`src/rtl/pkg_display.sv`:
```
// Shared display types and sizes for the 3-digit BCD scan path.
package pkg_display;

  localparam int N_DIG = 3;
  localparam int BCD_W = 4;
  localparam int CDU_W = N_DIG * BCD_W;

  // One-hot digit select; the encoding is the mux select itself.
  typedef enum logic [N_DIG-1:0] {
    DIG_U = 3'b001,
    DIG_D = 3'b010,
    DIG_C = 3'b100
  } dig_sel_t;

endpackage

```
`src/rtl/module_prescaler.sv`:
```
// Free-running divider: pulses tick for one cycle every TICK_DIV clocks.
module module_prescaler #(
  parameter int TICK_DIV = 27_000
) (
  input  logic clk,
  input  logic rst,
  output logic tick
);

  localparam int CNT_W = $clog2(TICK_DIV) + 1;

  logic [CNT_W-1:0] cnt;

  assign tick = (cnt == CNT_W'(TICK_DIV - 1));

  // NOTE: state registers use non-blocking assignments so every flop samples pre-edge values.
  always_ff @(posedge clk or posedge rst) begin
    if (rst) begin
      cnt <= '0;
    end else if (tick) begin
      cnt <= '0;
    end else begin
      cnt <= cnt + CNT_W'(1);
    end
  end

endmodule

```
`src/rtl/module_scan_ctrl.sv`:
```
// Scans U/D/C digits, snapshots the BCD word at frame boundaries via req/ack,
// and drives active-low anodes with optional leading-zero blanking.
module module_scan_ctrl
  import pkg_display::*;
#(
  parameter int TICK_DIV = 27_000
) (
  input  logic             clk,
  input  logic             rst,
  input  logic [CDU_W-1:0] cdu_in,
  input  logic             upd_req,
  input  logic             blank_lz,
  output logic             upd_ack,
  output logic [CDU_W-1:0] cdu_q,
  output logic [N_DIG-1:0] a,
  output logic [N_DIG-1:0] an_n,
  output logic             frame_tick
);

  dig_sel_t state;
  dig_sel_t next_state;
  logic     tick;
  logic     boundary;
  logic     blank_c;
  logic     blank_d;

  module_prescaler #(.TICK_DIV(TICK_DIV)) u_prescaler (
    .clk  (clk),
    .rst  (rst),
    .tick (tick)
  );

  // NOTE: every variable gets a default before the case so no latch is inferred.
  always_comb begin
    next_state = DIG_U;
    case (state)
      DIG_U:   next_state = tick ? DIG_D : DIG_U;
      DIG_D:   next_state = tick ? DIG_C : DIG_D;
      DIG_C:   next_state = tick ? DIG_U : DIG_C;
      default: next_state = DIG_U;
    endcase
  end

  always_ff @(posedge clk or posedge rst) begin
    if (rst) begin
      state <= DIG_U;
    end else begin
      state <= next_state;
    end
  end

  assign boundary = tick && (state == DIG_C);

  // Snapshot only moves on the C->U edge, so a frame never mixes old and new digits.
  always_ff @(posedge clk or posedge rst) begin
    if (rst) begin
      cdu_q      <= '0;
      upd_ack    <= 1'b0;
      frame_tick <= 1'b0;
    end else begin
      frame_tick <= boundary;
      upd_ack    <= boundary && upd_req;
      if (boundary && upd_req) begin
        cdu_q <= cdu_in;
      end
    end
  end

  assign a = state;

  // Blanking looks at the snapshot only; non-BCD nibbles count as non-zero.
  assign blank_c = blank_lz && (cdu_q[11:8] == 4'd0);
  assign blank_d = blank_c && (cdu_q[7:4] == 4'd0);
  assign an_n    = ~(a & ~{blank_c, blank_d, 1'b0});

endmodule
```
`config.mk`:
```
export PLATFORM = asap7
export DESIGN_NAME = module_scan_ctrl
export DESIGN_NICKNAME = d
export VERILOG_FILES = /design/src/rtl/pkg_display.sv /design/src/rtl/module_prescaler.sv /design/src/rtl/module_scan_ctrl.sv
export SDC_FILE = /design/constraint.sdc
export NUM_CORES = 1
export LEC_CHECK = 0
export BUFFER_PORTS_ARGS = -buffer_cell BUFx2_ASAP7_75t_R
export CAP_MARGIN = 5
export CORE_MARGIN = 1
export CORE_UTILIZATION = 52
export CORNER = BC
export CTS_BUF_LIST = BUFx4_ASAP7_75t_R
export CTS_CLUSTER_SIZE = 25
export DETAILED_ROUTE_END_ITERATION = 8
export PLACE_DENSITY = 0.76
export SYNTH_ARGS = -nofsm -noshare
export SYNTH_HDL_FRONTEND = slang
export SYNTH_SLANG_ARGS = --single-unit
```
`constraint.sdc`:
```
# times in ps, capacitances in fF
create_clock -name clk -period 200 [get_ports clk]
set_clock_uncertainty 15 [all_clocks]
set_input_delay 0 -clock clk [delete_from_list [all_inputs] [get_ports clk]]
set_output_delay 0 -clock clk [all_outputs]
set_load 0.5 [all_outputs]
```
==> metrics.yaml, run 1 <==
logic_synthesis:
  synth_area_per_cell_um2: 0.149
  netlist_instances: 161
  ys_types: 27
  yosys_warnings: 1
  synth_seq_area_share: 0.523
  ys_ff_latch: 33
  syn_area_um2: 23.9
outcome:
  status: "finished clean"
setup_path:
  path_class: "reg2reg"
  critPathCaptureType: "flip-flop"
  crit_path_top_delay_cell: "DFFASRHQNx1"
  reg2reg_from: "u_prescaler.cnt[1]"
  reg2reg_slack_ps: 0.8
  required_ps: 212
  path_cells: "OR5x1, BUFx3, OR3x4, OAI21x1, AND3x1"
  cp-start-kind: "flip-flop"
  r2r_end: "u_prescaler.cnt[8]"
  worstPathArrival_ps: 212
  endpoint: "u_prescaler.cnt[8]"
  startpoint: "u_prescaler.cnt[1]"
  r2r_cells: 5
  cp_max_fo: 7
  cpPeakStageDelay_ps: 48
sta:
  relSlewSlack: 0.860
  final.min_clock_period_ps: 199
  setup_viol: 0
  tightest_slew_ps: 44.9
  fin_setup_tns_ps: 0
  period_share: 0.996
  fmax_mhz: 5020
  final-hold-violation-count: 0
  rsz0062_at_grt: "true"
  slew_viol_final: 0
clocking:
  cts.clk_slew.worst_paths_ps: 15
  numCtsBuffers: 5
  root_buffer: "BUFx4"
  clkLatencyLatePin_ps: 40
  cts_buffer_depth: 2
  cts_tree: "built"
  cts.sinks: 33
  cts_htree_levels: 2
cells_and_area:
  drive_gt1_frac: 0.450
  regArea_um2: 12.5
  multiInputGateArea_um2: 9.54
  nNetsFinal: 316
  final_cells: 348
  area_growth_pct: 47.9
  final_util: 0.809
  final_cell_area_um2: 35.4
  num-fill-cells: 187
  antenna_cells: 0
route:
  dr.first_iter.drc_count: 77
  via_count: 2008
  ant_nets: 0
  route.detailed.wl_per_inst_um: 1.56
  wl_um: 543
  firstDrtPassIters: 4
  routed_via_density: 5.77
  drc: 0
placed_design:
  hpwlAfterDp_um: 368
  io_buffers: 35
  dp_cells: 293
  placed_area_um2: 30.8
  gp_congestion: 0.530
run:
  maxCapViolCount: 0
power:
  p_per_area_nw_per_um2: 10300
  vdd_drop_max_uv: 3190
  power.leakage_uw: 0.0213
global_route:
  grt_pass1_wl_um: 894
  grt_use_total: 0.0919
  grt_pass1_vias: 1956
  grt_max_degree: 20
  gr-total-overflow: 0
worst_hold_path:
  hp-class: "in2reg"
die:
  fp.dieW_um: 8.79
  die_area_um2: 77.2
  rows: 24
  start_util: 0.547
  core_um2: 43.7
  die_height_um: 8.79
  io_pins: 36
-- area by class of cell --
| cell class | count | share of cell area |
|---|---|---|
| Clock buffer | 6 | 0.0173 |
| Inverter | 37 | 0.0457 |
| Timing Repair Buffer | 107 | 0.232 |
| Clock inverter | 1 | 0.00165 |
| Sequential cell | 33 | 0.353 |
| Tap cell | 48 | 0.0395 |
| Tie cell | 33 | 0.0408 |
| Multi-Input combinational cell | 83 | 0.269 |
-- cell usage after synthesis (all sizes together) --
cell type / number / area, µm²
AO31: 1 / 0.233
NOR3: 2 / 0.321
DFFASRHQN: 33 / 12.5
AND2: 4 / 0.350
NOR2: 3 / 0.262
OR5: 2 / 0.233
NAND3: 1 / 0.160
AND5: 3 / 0.350
INV: 37 / 1.62
AOI21: 12 / 1.40
OR2: 1 / 0.0875
OAI21: 5 / 0.583
NAND2: 2 / 0.175
OR4: 3 / 0.335
BUF: 7 / 0.583
XNOR2: 3 / 0.481
OR3: 8 / 0.787
AND3: 8 / 0.700
AO21: 5 / 0.437
OA21: 1 / 0.102
XOR2: 4 / 0.642
OA211: 1 / 0.117
TIEHI: 1 / 0.0437
AND4: 14 / 1.43
-- metrics by stage --
step / hold WS [ps] / setup WS [ps] / power, µW
floorplan: 3.11 / -27.6 / 189
global placement: 7.00 / -6.19 / 197
detailed placement: 6.91 / -7.45 / 197
CTS: 4.68 / 0.811 / 364
global route: 5.80 / -1.90 / 374
finish: 5.24 / 0.799 / 364
-- worst min path at each step --
stage                           to  depth (start not counted)  slack [ps]  startpoint
after floorplan           cdu_q[0]                          3           3   cdu_in[0]
after global placement    cdu_q[2]                          2           7         rst
after detailed placement  cdu_q[2]                          2           7         rst
after CTS                  upd_ack                          5           5     upd_req
after global routing       upd_ack                          5           6     upd_req
final                      upd_ack                          5           5     upd_req
-- worst max-delay path, delay by kind of cell, from the launching register on --
| kind | cells | cell delay, ps |
|---|---|---|
| buf+inv | 1 | 21 |
| compound gates | 1 | 10 |
| flops | 1 | 48 |
| simple gates | 3 | 91 |
-- flip-flops by register name, summed over array words and instances (netlist names) --
register and flops:
a 3, cdu_q 12, frame_tick 1, u_prescaler.cnt 16, upd_ack 1
-- layout by cell type, fill, tap and decap left out --
cell / count
AND2x2: 4
AND3x1: 8
AND4x1: 14
AND5x1: 1
AND5x2: 2
AO21x1: 5
AO31x2: 1
AOI21x1: 12
BUFx2: 78
BUFx3: 29
BUFx4: 6
DFFASRHQNx1: 33
INVx1: 37
INVx2: 1
NAND2x1: 2
NAND3x1: 1
NOR2x1: 3
NOR3x1: 2
OA211x2: 1
OA21x2: 1
OAI21x1: 5
OR2x2: 1
OR3x1: 6
OR3x4: 2
OR4x1: 1
OR4x2: 2
OR5x1: 2
TIEHIx1: 33
XNOR2x2: 3
XOR2x2: 4
-- report_power, final --
| group | switching (µW) | total, µW | internal, µW | leakage, µW |
|---|---|---|---|---|
| registers | 0 | 173 | 173 | 0.00379 |
| clock network | 79.2 | 152 | 73.2 | 0.000489 |
| logic | 19.0 | 39.2 | 20.2 | 0.0170 |
| total | 98.2 | 364 | 266 | 0.0213 |
-- routing by layer --
| metal | vias to the layer above | GRT usage | routed length, µm |
|---|---|---|---|
| M7 | - | 0 | 0 |
| M6 | 0 | 0 | 0 |
| M5 | 0 | 0.0297 | 20 |
| M4 | 27 | 0.0214 | 50 |
| M3 | 152 | 0.207 | 301 |
| M2 | 1053 | 0.185 | 170 |
| M1 | 776 | - | - |
-- cells by family after synthesis --
group                     after synthesis  share of synthesized area
buffers and inverters                  44                     0.0920
AOI/OAI and AO/OA                      25                      0.120
and+or+nand+nor                        51                      0.217
other                                   1                    0.00183
DFF                                    33                      0.523
xor gates and xnor gates                7                     0.0469
-- timing repair --
item | CTS | global route
pin swaps | 4 | 3
setup endpoints to repair | 6 | 11
setup buffers | 4 | 1
hold endpoints to repair | 27 | 0
hold buffers | 43 | 0
resized for setup | 1 | 1
No activity file was read; power rests on OpenSTA's default activity.
==> run 2, diff against run 1 <==
- MAX_ROUTING_LAYER: default -> M5
- clock period: 200 -> 179 ps (I/O delays scaled with it)
==> run 2 against run 1 <==
The flow now finishes with violations (setup timing); sequential power grew 12%; power grew 19%; combinational power grew 12%; clock-buffer cell count grew 2; critical path type unchanged; non-clock buffer count grew 6; hold slack gained 0.15 ps.
==> metrics.yaml, run 2 (synthesis gave the netlist of run 1 again) <==
route:
  route.m3.wl_um: 325
  route.detailed.wl_per_inst_um: 1.67
  routed_via_density: 6.04
  drc: 0
  wl_um: 593
  wl_m2_um: 191
  firstDrtPassIters: 3
  route.m4.wl_um: 47
  dr.first_iter.drc_count: 8
  ant_nets: 0
  via_count: 2143
setup_path:
  path_class: "reg2reg"
  cp-start-kind: "flip-flop"
  cp_max_fo: 2
  critPathCaptureType: "flip-flop"
  crit_top_cell: "OR4x2"
  cpPeakStageDelay_ps: 45
  worstPathArrival_ps: 215
  crit_path_top_delay_cell: "DFFASRHQNx1"
  required_ps: 192
  path_cells: "OR5x1, OR4x2, OR4x2, XOR2x2"
clocking:
  cts_tree: "built"
  clkLatencyLatePin_ps: 40
  cts.clk_slew.worst_paths_ps: 16
  cts_htree_levels: 2
  root_buffer: "BUFx4"
  cts.sinks: 33
  cts_buffer_depth: 2
  numCtsBuffers: 5
global_route:
  m3_usage: 0.222
  grt.busiest_layer: "M3"
  grt_pass1_wl_um: 971
  globalRoutem4Util: 0.0295
  grt_use_m2: 0.200
  grt_pass1_vias: 2048
  grt_use_total: 0.132
  grt_max_degree: 22
  gr-total-overflow: 0
cells_and_area:
  antenna_cells: 0
  final_util: 0.844
  largest_register_ffs: 16
  largest_register: "u_prescaler.cnt"
  nNetsFinal: 322
  drive_gt1_frac: 0.472
  area_growth_pct: 54.3
  most-common-layout-cells: "BUFx2, INVx1, DFFASRHQNx1, TIEHIx1, BUFx3"
  final_cells: 355
  layout_commonest_cell: "BUFx2"
die:
  die_height_um: 8.79
  start_util: 0.547
  die_area_um2: 77.2
  io_pins: 36
  rows: 24
  fp.dieW_um: 8.79
  core_um2: 43.7
placed_design:
  dp_cells: 298
  io_buffers: 35
  hpwlAfterDp_um: 369
  pre_cts_ws_ps: -22.5
  gp_congestion: 0.615
sta:
  final-hold-violation-count: 0
  fin_ws_ps: -22.1
  setup_viol: 28
  rsz0062_at_grt: "true"
  tightest_slew_ps: 41.9
  slew_viol_final: 0
  fin_setup_tns_ps: -286
  fmax_mhz: 4970
  relSlewSlack: 0.869
  final.min_clock_period_ps: 201
  period_share: 1.12
outcome:
  violations: "setup timing"
  status: "complete, but fails checks"
power:
  p_per_area_nw_per_um2: 11700
  power.leakage_uw: 0.0236
  vdd_drop_max_uv: 4190
run:
  maxCapViolCount: 0
worst_hold_path:
  hp-class: "in2reg"
## run 2: cell types whose count changed in the layout (fill, tap and decap cells not counted)
cell,before,now
NAND2x2,0,1
NAND3x2,0,1
INVx2,1,0
BUFx3,29,27
NAND2x1,2,1
BUFx6f,0,9
NAND3x1,1,0
BUFx2,78,77
BUFx4,6,8
NOR3x2,0,1
NOR3x1,2,1
## run 2: per-layer routing
| layer | part of all wire | up-vias |
|---|---|---|
| M1 | - | 787 |
| M6 | 0 | 0 |
| M3 | 0.55 | 154 |
| M4 | 0.079 | 35 |
| M2 | 0.32 | 1167 |
| M5 | 0.049 | 0 |
| M7 | 0 | - |
## run 2: power breakdown
part,switching [µW],total [µW],internal [µW],leakage [µW]
clock network,90.7,197,106,0.000609
logic,21.2,43.9,22.7,0.0192
registers,0,193,193,0.00379
## run 2: final cells by class
class / count / area (µm²)
clock buffer: 8 / 0.816
multi-input combinational: 83 / 9.86
tap: 48 / 1.40
timing repair buffer: 113 / 9.29
sequential: 33 / 12.5
tie: 33 / 1.44
fill: 160 / 6.81
inverter: 37 / 1.62
## run 2: path summary, 6_finish.rpt
| check | end | slack, ps | depth (start not counted) | from |
|---|---|---|---|---|
| worst min register to register | cdu_q[3] | 26 | 1 | cdu_q[3] |
| worst min-delay path | cdu_q[8] | 5 | 6 | upd_req |
| min in group asynchronous | cdu_q[4] | 8 | 7 | rst |
| max in group asynchronous | a[0] | 103 | 7 | rst |
| worst max-delay path | u_prescaler.cnt[15] | -22 | 4 | u_prescaler.cnt[9] |
| worst max register to register | u_prescaler.cnt[15] | -22 | 4 | u_prescaler.cnt[9] |
## run 2: critical path, delay by kind of cell (launching register included)
kind	cells	cell delay [ps]
xor+xnor	1	24
flops	1	45
simple gates	3	104
## run 2: metrics by stage
| step | area, µm² | total power (µW) | hold WS, ps |
|---|---|---|---|
| 2_1_floorplan | 25.4 | 211 | 3.11 |
| 5_1_grt | 36.9 | 442 | 6.03 |
| 3_3_place_gp | 31.5 | 221 | 5.02 |
| 3_5_place_dp | 31.5 | 221 | 5.24 |
| 6_report | 36.9 | 433 | 5.40 |
| 4_1_cts | 36.6 | 430 | 0.140 |
## run 2: what timing repair did
item / 4_1_cts / 5_1_grt
endpoints found under the hold margin: 46 / 1
hold buffers: 41 / 1
pin swaps: 20 / 7
cloned: 0 / 0
resized for setup: 11 / 2
setup endpoints to repair: 29 / 29
setup buffers: 6 / 1
